## src/rtl/uart_pkg.sv

```systemverilog
// uart_pkg: shared UART state encoding and oversampling helpers for rx and tx.
package uart_pkg;
  typedef enum logic [2:0] {IDLE, START, DATA, PARITY, STOP} uart_state_e;
  function automatic int mid_tick(input int os);
    return os / 2 - 1;
  endfunction
endpackage

```

## src/rtl/uart_rx_deser.sv

```systemverilog
// uart_rx_deser: synchronizes the serial line and deserializes one frame, pulsing o_done at the stop-bit sample.
module uart_rx_deser
  import uart_pkg::*;
#(
  parameter int WORD_WIDTH   = 8,
  parameter int OVERSAMPLING = 16
) (
  input  logic                  i_clk,
  input  logic                  i_rst_n,
  input  logic                  i_tick,
  input  logic                  i_din,
  input  logic                  i_parity_cfg,
  output logic                  o_done,
  output logic                  o_parity_err,
  output logic                  o_frame_err,
  output logic [WORD_WIDTH-1:0] o_word
);
  localparam int CW = $clog2(OVERSAMPLING);
  localparam int BW = $clog2(WORD_WIDTH);
  localparam logic [CW-1:0] LAST = CW'(OVERSAMPLING - 1);
  localparam logic [CW-1:0] MID  = CW'(mid_tick(OVERSAMPLING));
  localparam logic [BW-1:0] LAST_BIT = BW'(WORD_WIDTH - 1);
  uart_state_e state_q, state_d;
  logic [1:0] sync_q, sync_d, vld_q, vld_d;
  logic armed_q, armed_d, par_en_q, par_en_d, par_bit_q, par_bit_d;
  logic done_q, done_d, perr_q, perr_d, ferr_q, ferr_d;
  logic [CW-1:0] cnt_q, cnt_d;
  logic [BW-1:0] bit_q, bit_d;
  logic [WORD_WIDTH-1:0] shift_q, shift_d;
  logic line, sample;
  assign line   = sync_q[1];
  assign sample = i_tick && cnt_q == LAST;
  // armed requires a genuinely synchronized high in IDLE, so a line low at reset release or after a bad stop bit is not a start edge
  always_comb begin
    sync_d    = {sync_q[0], i_din};
    vld_d     = {vld_q[0], 1'b1};
    state_d   = state_q;
    cnt_d     = (i_tick && state_q != IDLE) ? cnt_q + 1'b1 : cnt_q;
    bit_d     = bit_q;
    shift_d   = shift_q;
    armed_d   = armed_q;
    par_en_d  = par_en_q;
    par_bit_d = par_bit_q;
    done_d    = 1'b0;
    perr_d    = 1'b0;
    ferr_d    = 1'b0;
    case (state_q)
      IDLE: begin
        if (vld_q[1] && line) armed_d = 1'b1;
        if (armed_q && !line) begin
          state_d  = START;
          cnt_d    = '0;
          armed_d  = 1'b0;
          par_en_d = i_parity_cfg;
        end
      end
      START: if (i_tick && cnt_q == MID) begin
        cnt_d   = '0;
        state_d = line ? IDLE : DATA;
      end
      DATA: if (sample) begin
        cnt_d   = '0;
        shift_d = {line, shift_q[WORD_WIDTH-1:1]};
        bit_d   = bit_q == LAST_BIT ? '0 : bit_q + 1'b1;
        state_d = bit_q != LAST_BIT ? DATA : par_en_q ? PARITY : STOP;
      end
      PARITY: if (sample) begin
        cnt_d     = '0;
        par_bit_d = line;
        state_d   = STOP;
      end
      STOP: if (sample) begin
        cnt_d   = '0;
        state_d = IDLE;
        done_d  = 1'b1;
        ferr_d  = !line;
        perr_d  = par_en_q && (par_bit_q ^ (^shift_q));
      end
      default: state_d = IDLE;
    endcase
  end
  always_ff @(posedge i_clk or negedge i_rst_n) begin
    if (!i_rst_n) begin
      state_q   <= IDLE;
      sync_q    <= 2'b11;
      vld_q     <= 2'b00;
      armed_q   <= 1'b0;
      par_en_q  <= 1'b0;
      par_bit_q <= 1'b0;
      cnt_q     <= '0;
      bit_q     <= '0;
      shift_q   <= '0;
      done_q    <= 1'b0;
      perr_q    <= 1'b0;
      ferr_q    <= 1'b0;
    end else begin
      state_q   <= state_d;
      sync_q    <= sync_d;
      vld_q     <= vld_d;
      armed_q   <= armed_d;
      par_en_q  <= par_en_d;
      par_bit_q <= par_bit_d;
      cnt_q     <= cnt_d;
      bit_q     <= bit_d;
      shift_q   <= shift_d;
      done_q    <= done_d;
      perr_q    <= perr_d;
      ferr_q    <= ferr_d;
    end
  end
  assign o_done       = done_q;
  assign o_parity_err = perr_q;
  assign o_frame_err  = ferr_q;
  assign o_word       = shift_q;
endmodule

```

## src/rtl/uart_rx.sv

```systemverilog
// uart_rx: UART receiver with a one-word valid/ready output register and overflow detection.
module uart_rx
  import uart_pkg::*;
#(
  parameter int WORD_WIDTH   = 8,
  parameter int OVERSAMPLING = 16,
  parameter int BAUD_RATE    = 115200
) (
  input  logic                  i_clk,
  input  logic                  i_rst_n,
  input  logic                  i_tick,
  input  logic                  i_din,
  input  logic                  i_parity_cfg,
  output logic [WORD_WIDTH-1:0] o_rd_data,
  output logic                  o_rd_valid,
  input  logic                  i_rd_ready,
  output logic                  o_parity_err,
  output logic                  o_frame_err,
  output logic                  o_overflow_err
);
  logic done, perr, ferr, load;
  logic [WORD_WIDTH-1:0] word;
  logic [WORD_WIDTH-1:0] rd_data_q, rd_data_d;
  logic rd_valid_q, rd_valid_d, perr_q, perr_d, ferr_q, ferr_d, ovf_q, ovf_d;
  uart_rx_deser #(.WORD_WIDTH(WORD_WIDTH), .OVERSAMPLING(OVERSAMPLING)) u_deser (
    .i_clk       (i_clk),
    .i_rst_n     (i_rst_n),
    .i_tick      (i_tick),
    .i_din       (i_din),
    .i_parity_cfg(i_parity_cfg),
    .o_done      (done),
    .o_parity_err(perr),
    .o_frame_err (ferr),
    .o_word      (word)
  );
  always_comb begin
    load       = done && (!rd_valid_q || i_rd_ready);
    rd_data_d  = load ? word : rd_data_q;
    rd_valid_d = load ? 1'b1 : (rd_valid_q && i_rd_ready) ? 1'b0 : rd_valid_q;
    ovf_d      = done && rd_valid_q && !i_rd_ready;
    perr_d     = done && perr;
    ferr_d     = done && ferr;
  end
  always_ff @(posedge i_clk or negedge i_rst_n) begin
    if (!i_rst_n) begin
      rd_data_q  <= '0;
      rd_valid_q <= 1'b0;
      perr_q     <= 1'b0;
      ferr_q     <= 1'b0;
      ovf_q      <= 1'b0;
    end else begin
      rd_data_q  <= rd_data_d;
      rd_valid_q <= rd_valid_d;
      perr_q     <= perr_d;
      ferr_q     <= ferr_d;
      ovf_q      <= ovf_d;
    end
  end
  assign o_rd_data      = rd_data_q;
  assign o_rd_valid     = rd_valid_q;
  assign o_parity_err   = perr_q;
  assign o_frame_err    = ferr_q;
  assign o_overflow_err = ovf_q;
endmodule
```

## config.mk

```make
export PLATFORM = ihp-sg13g2
export DESIGN_NAME = uart_rx
export DESIGN_NICKNAME = d
export VERILOG_FILES = /design/src/rtl/uart_pkg.sv /design/src/rtl/uart_rx_deser.sv /design/src/rtl/uart_rx.sv
export SDC_FILE = /design/constraint.sdc
export NUM_CORES = 1
export LEC_CHECK = 0
export BUFFER_PORTS_ARGS = -buffer_cell sg13g2_buf_2
export CORE_MARGIN = 22
export CORE_UTILIZATION = 30
export DETAILED_ROUTE_END_ITERATION = 12
export GPL_ROUTABILITY_DRIVEN = 0
export GPL_TIMING_DRIVEN = 0
export SLEW_MARGIN = 20
export SYNTH_ARGS = -nofsm -noshare
export SYNTH_HDL_FRONTEND = slang
export SYNTH_SLANG_ARGS = --single-unit
export TNS_END_PERCENT = 20
```

## constraint.sdc

```tcl
create_clock -name i_clk -period 2.3 [get_ports i_clk]
set_input_delay 0.115 -clock i_clk [delete_from_list [all_inputs] [get_ports i_clk]]
set_output_delay 0.115 -clock i_clk [all_outputs]
set_load 0.05 [all_outputs]
```

# Yosys cells after proc, flatten, opt, wreduce, memory -nomap -nowiden
# Cells that the tools add are included.
[op_classes]
muxes = 25
n_addsub = 2
bitwise_logic = 1
reduce_logical = 27
n_eq_ne = 13
[op_table]
columns = ["operator", "count"]
rows = [
  ["2-to-1 mux 3 bit", 8],
  ["2-to-1 mux 4 bit", 4],
  ["case mux 3 bit (5 select lines)", 1],
  ["logical AND 1 bit", 12],
  ["case mux 4 bit (3 select lines)", 1],
  ["2-to-1 mux 1 bit", 10],
  ["inequality test 2 x 1 -> 1 bit, second input constant", 5],
  ["AND reduction 2 bit", 4],
  ["XOR reduction 8 bit", 1],
  ["== test 3 x 2 -> 1 bit, second input constant", 2],
  ["== test 3 bit, second input constant", 2],
  ["AND reduction 5 bit", 1],
  ["adder 4 x 1 -> 4 bit, second input constant", 1],
  ["== test 4 x 3 -> 1 bit, second input constant", 1],
  ["== test 4 bit, second input constant", 1],
  ["nonzero test 2 bit", 2],
  ["adder 3 x 1 -> 3 bit, second input constant", 1],
  ["== test 3 x 1 -> 1 bit, second input constant", 1],
  ["zero test 1 bit", 3],
  ["zero test 3 bit", 1],
  ["inequality test 3 bit, second input constant", 1],
  ["nonzero test 3 bit", 1],
  ["OR reduction 3 bit", 1],
  ["2-to-1 mux 2 bit", 1],
  ["other kinds (2)", 2],
]
[totals]
out_inout_bits = 12
ff_bits = 40
word_cells = 85
in_bits = 6

# Depth between registers and ports, before layout
# Gate-level depths: netlist of run 1.
[logic_depth]
word_depth = 5
mapped_depth = 5
mapped_depth_nobuf = 4

# By module
# A second synthesis of run 1 with hierarchy kept.
[hier_totals]
hier_cells = 134
hier_area_um2 = 3079.0
[modules_own_cells]
columns = ["mod", "cells_per_inst", "area_per_inst_um2", "seq_area_each_um2", "instances"]
rows = [
  ["uart_rx_deser", 107, 2282.5, 1371.7, 1],
  ["uart_rx", 27, 796.5, 587.9, 1],
]

# Least setup slack after synthesis of run 1
# Ideal clock, no wire load.
[synth_path]
kind = "reg2reg"
from = "register u_deser.cnt_q[1]"
to = "register u_deser.shift_q[2], in the netlist u_deser.o_word[2]"
path_slack_ps = 1208
arrival_ps = 969
required_time_ps = 2177
path_buffers = 1
path_stages_with_launch = 5
setup_ps = 123
synth_period_minus_slack_ps = 1092
path_cell_list = "dfrbpq_1 -> nand4_1 -> nor4_2 -> buf_8 -> mux2_2"
[synth_via]
elab_chain_cells = 3
[synth_rtl]
columns = ["element", "line_no", "text"]
rows = [
  ["start: declaration", "uart_rx_deser.sv:27", "logic [CW-1:0] cnt_q, cnt_d;"],
  ["start signal: assignment", "uart_rx_deser.sv:103", "cnt_q <= cnt_d;"],
  ["== test 4 bit", "uart_rx_deser.sv:32", "assign sample = i_tick && cnt_q == LAST;"],
  ["logical AND 1 bit", "uart_rx_deser.sv:32", ""],
  ["AND reduction 2 bit (no source line)", "-", ""],
  ["end signal: assignment", "uart_rx_deser.sv:105", "shift_q <= shift_d;"],
  ["end: declaration", "uart_rx_deser.sv:29", "logic [WORD_WIDTH-1:0] shift_q, shift_d;"],
]
# No other way between the ends.
# A chain may end at the register's enable or synchronous reset.

# Worst setup path after layout of run 1
[layout_path]
from = "register u_deser.cnt_q[1]"
to = "register u_deser.shift_q[3], in the netlist u_deser.o_word[3]"
# Same word-level chain as after synthesis.

==> results of run 1 <==
-- cell type report --
type                       instances  area [um2]
buffer                             4        45.4
clock buffer                       9         131
fill                             643        6520
inverter                           5        27.2
multi-input combinational         94        1120
sequential                        40        1960
tie                                1        7.26
timing repair buffer              27         236
-- cell families (layout without fill, tap and decap cells) --
logic type / count (synthesis) / after routing
AOI/OAI and AO/OA: 20 / 20
xor gates and xnor gates: 10 / 10
buffers and inverters: 9 / 45
DFF: 40 / 40
muxes: 19 / 19
other: 1 / 1
and+or+nand+nor: 45 / 45
-- metal layers --
metal	vias to the layer above	wire length, um
Metal2	475	2200
Metal5	-	0
Metal1	609	-
Metal4	0	57
Metal3	9	2100
-- power by group --
group / internal [mW] / total, mW / switching [mW]
sequential: 1.01 / 1.05 / 0.0368
combinational: 0.0518 / 0.126 / 0.0743
clock: 0.143 / 0.285 / 0.142
-- through the flow --
stage / power [mW] / hold slack (ns) / cells / setup slack, ns / utilization
floorplan: 1.13 / 0.166 / 144 / 1.21 / -
global placement: 1.17 / 0.184 / 161 / 1.05 / 0.330
detailed placement: 1.18 / 0.184 / 170 / 0.783 / 0.337
CTS: 1.47 / 0.0724 / 180 / 0.762 / 0.351
global route: 1.52 / 0.0744 / 180 / 0.642 / 0.351
finish: 1.46 / 0.0841 / 180 / 0.766 / 0.351
-- worst paths after layout --
path,startpoint,to,slack [ns],cells past startpoint
max,u_deser.cnt_q[1],u_deser.o_word[3],0.77,5
min,i_parity_cfg,u_deser.par_en_q,0.08,2
max reg2reg,u_deser.cnt_q[1],u_deser.o_word[3],0.77,5
min reg2reg,u_deser.vld_q[0],u_deser.vld_q[1],0.19,0
max in group asynchronous,i_rst_n,u_deser.o_word[5],1.76,3
min in group asynchronous,i_rst_n,u_deser.state_q[0],0.25,2
-- registers in the layout (all words and copies together) (netlist names), 2 cells and up --
name,flops
o_rd_data,8
u_deser.bit_q,3
u_deser.cnt_q,4
u_deser.o_word,8
u_deser.state_q,3
u_deser.sync_q,2
u_deser.vld_q,2
-- worst max-delay path: cells and delay by family (launching register included) --
kind / cells / cell delay [ns]
mux: 1 / 0.23
buf+inv: 2 / 0.34
simple gates: 2 / 0.61
flops: 1 / 0.24
-- what timing repair did --
action,in CTS,in global routing
setup buffers,0,0
endpoints found under the setup margin,0,0
hold buffers,1,0
hold endpoints to repair,1,0
-- layout by cell type (no fill, tap or decap), types with 3 or more instances in the layout --
cell,synthesis,final
buf_4,0,9
buf_2,0,17
o21ai_1,10,10
inv_1,5,5
nor2_1,6,6
nand3_1,3,3
buf_1,3,12
nand2b_1,3,3
mux2_2,5,5
a21oi_1,8,8
mux2_1,14,14
nand2_1,11,11
xnor2_1,7,7
dfrbpq_1,40,40
and2_1,5,5
xor2_1,3,3
and3_1,3,3
==> impl_metrics.tcl, run 1 <==
set metrics [dict create \
    synth.most_common_cell "dfrbpq_1" \
    drv_fanout 0 \
    muxShareOfSynthArea 0.112 \
    start_kind "flip-flop" \
    io_buffers 17 \
    num_rows 26 \
    die_area_um2 21500 \
    grt_remaining_overflow 0 \
    synth_cell_types 29 \
    ys_top_cells_by_area "dfrbpq_1 (62%), mux2_1 (8.0%), xnor2_1 (3.2%), mux2_2 (3.2%), o21ai_1 (2.9%)" \
    arrival_ns 1.64 \
    synth.largest_area_cell "dfrbpq_1" \
    cp_max_fo 8 \
    synth_area_per_cell_um2 22.0 \
    use_metal2 0.0720 \
    wl_per_cell_um 24.2 \
    drive_gt1_frac 0.189 \
    final_hold_viol_count 0 \
    p_leak_nw 422 \
    cp.required_ns 2.41 \
    synth_nets 150 \
    synth_xor_area_frac 0.0459 \
    synth_common_cells "dfrbpq_1 (40), mux2_1 (14), nand2_1 (11)" \
    grtUsagemetal3 0.0512 \
    slew_headroom 0.845 \
    synth_warnings 1 \
    crit_type "flip-flop to flip-flop" \
    hold_class "primary input to flip-flop" \
    numCtsBuffers 9 \
    synth_flop_cell "dfrbpq_1" \
    dpl.hpwl_um 3270 \
    clkTransAtPathRegs_ns 0.04 \
    syn_inst 144 \
    maxSlewViolCount 0 \
    synth_compound_area_frac 0.0608 \
    synth-simple-area-share 0.137 \
    nNetsFinal 188 \
    skew_ns 0.00543 \
    yosys.area.top_type_share 0.620 \
    tightestPinTransition_ns 0.389 \
    grt_pass1_vias 1156 \
    syn2layout_area_growth_pct 11.6 \
    powerDensity_nw_per_um2 413 \
    grt_max_degree 9 \
    vias 1093 \
    cts_root_buf "buf_4" \
    crit_slowest_cell "nand4_1" \
    rsz0062_at_grt "false" \
    initial_core_util 0.315 \
    fin_tns_setup_ns 0 \
    cts_tree "done" \
    drc 0 \
    clk_latency_ns 0.23 \
    placed_area_um2 3380 \
    drt_wl_total_um 4360 \
    period_share 0.667 \
    coreArea_um2 10000 \
    die_h_um 147 \
    die_w_um 147 \
    gr-max-usage-layer "Metal2" \
    well_tap_count 0 \
    ir_drop_mv 4.56 \
    maxCapViolations 0 \
    drt_iter0_markers 50 \
    synth_comb_area_leader "simple AND/OR/NAND/NOR gates" \
    globalRoutemetal4Util 0.000216 \
    first_pass_iters 4 \
    vias_per_cell 6.07 \
    grt_pass1_wl_um 6910 \
    antenna_found_initial 0 \
    max_freq_mhz 652 \
    status "complete, no violations" \
    antenna_left 0 \
    cts_buffer_depth 2 \
    crit_path_end_kind "flip-flop" \
    netlist_area_um2 3160 \
    ios 18 \
    h-tree-depth 3 \
    cpPeakStageDelay_ns 0.36 \
    yosys_register_bits 40 \
    grt_use_total 0.0303 \
    setup_viol 0 \
    final_cell_area_um2 3530 \
    ys_seq_area_frac 0.620 \
    clock_sink_count 40 \
    num_antenna_cells 0 \
    cts_resized 0 \
    path_cells "nand4_1, nor4_2, buf_8, buf_1, mux2_2" \
    min_period_ns 1.53 \
]
(Power assumes the default switching activity.)
==> run 2, diff against run 1 <==
clock period = 1.3 ns   (was 2.3 ns; I/O delays follow)
==> run 2 against run 1 <==
  * Clock skew about the same
  * Sequential cell count unchanged
  * Total power up 77%
  * Largest cell class unchanged
==> impl_metrics.tcl, run 2 (synthesis gave the netlist of run 1 again) <==
set metrics [dict create \
    fin_tns_setup_ns 0 \
    slew_headroom 0.848 \
    maxCapViolations 0 \
    dpl.hpwl_um 3270 \
    min_period_ns 1.20 \
    grt_use_total 0.0303 \
    mostFrequentLayoutCell "dfrbpq_1" \
    antenna_found_initial 0 \
    vias 1104 \
    grt_max_degree 9 \
    instances_no_fill 183 \
    h-tree-depth 3 \
    cp.required_ns 1.41 \
    cts_buffer_depth 2 \
    drt_wl_total_um 4390 \
    timing.rr.start "u_deser.cnt_q[0]" \
    clock_sink_count 40 \
    die_area_um2 21500 \
    start_kind "flip-flop" \
    cts_root_buf "buf_4" \
    layout_common_cells "dfrbpq_1 (40), buf_2 (19), mux2_1 (14), buf_1 (13), nand2_1 (11)" \
    startpoint "u_deser.cnt_q[0]" \
    crit_type "flip-flop to flip-flop" \
    hold_start "i_parity_cfg" \
    die_w_um 147 \
    ios 18 \
    clk_latency_ns 0.22 \
    fill_cells 642 \
    max_freq_mhz 836 \
    drive_gt1_frac 0.197 \
    maxSlewViolCount 0 \
    tightestPinTransition_ns 0.381 \
    cp_max_fo 8 \
    vias_per_cell 6.03 \
    syn2layout_area_growth_pct 12.4 \
    num_rows 26 \
    grt_remaining_overflow 0 \
    setup_slack_ns 0.103 \
    drc 0 \
    status "complete, no violations" \
    hold_class "primary input to flip-flop" \
    clkTransAtPathRegs_ns 0.04 \
    wl_per_cell_um 24.0 \
    p_total_mw 2.58 \
    grt_pass1_wl_um 6970 \
    well_tap_count 0 \
    drt_iter0_markers 46 \
    p_leak_nw 421 \
    ir_drop_mv 8.06 \
    grt_pass1_vias 1172 \
    nNetsFinal 191 \
    drv_fanout 0 \
    place_ws_ns -0.217 \
    arrival_ns 1.30 \
    period_share 0.921 \
    numCtsBuffers 9 \
    final_cell_area_um2 3550 \
    dp_cells 170 \
    die_h_um 147 \
    setup_viol 0 \
    crit_path_end_kind "flip-flop" \
    powerDensity_nw_per_um2 726 \
    first_pass_iters 4 \
    initial_core_util 0.315 \
    num_antenna_cells 0 \
    cts_tree "done" \
    final_hold_viol_count 0 \
    io_buffers 17 \
    coreArea_um2 10000 \
    antenna_left 0 \
    skew_ns 0.00543 \
    placed_area_um2 3380 \
]
-- run 2: where the power goes --
part	switching, mW	internal [mW]
Clock	0.250	0.253
Combinational	0.131	0.0926
Sequential	0.0649	1.79
-- run 2: worst paths after layout --
path	endpoint	slack [ns]	depth (start not counted)
worst min-delay path	u_deser.par_en_q	0.03	2
worst max-delay path	u_deser.o_word[3]	0.10	6
min in group asynchronous	u_deser.state_q[0]	0.21	2
worst max register to register	u_deser.o_word[3]	0.10	6
max in group asynchronous	u_deser.o_word[5]	0.80	3
worst min register to register	u_deser.vld_q[1]	0.19	0
-- run 2: what timing repair did --
action                                  in CTS  in global routing
endpoints found under the setup margin       8                  7
pin swaps                                    1                  1
hold buffers                                 1                  0
resized for setup                            1                  0
setup buffers                                2                  1
gates cloned                                 0                  0
hold endpoints to repair                     1                  0
-- run 2: per-stage QoR --
stage	utilization	hold slack, ns
global route	0.354	0.0274
finish	0.354	0.0332
detailed placement	0.337	0.178
floorplan	-	0.116
global placement	0.330	0.177
CTS	0.353	0.0224
-- run 2: layer usage --
metal / up-vias / GRT usage / routed length (um)
Metal2: 478 / 0.0692 / 2200
Metal3: 10 / 0.0533 / 2130
Metal1: 616 / - / -
Metal4: 0 / 0.000216 / 63
Metal5: - / 0 / 0
-- run 2: layout make-up --
class / count / area [um2] / area share
tie: 1 / 7.26 / 0.00204
multi-input combinational: 94 / 1120 / 0.316
buffer: 4 / 45.4 / 0.0128
inverter: 5 / 27.2 / 0.00766
sequential: 40 / 1960 / 0.551
clock buffer: 9 / 131 / 0.0368
timing repair buffer: 30 / 261 / 0.0735
-- run 2: worst max-delay path, cell delays in order, from the launching register on --
cell	delay, ns
dfrbpq_1	0.23
nand4_1	0.12
buf_2	0.12
nor4_2	0.15
buf_8	0.12
buf_2	0.14
mux2_2	0.20
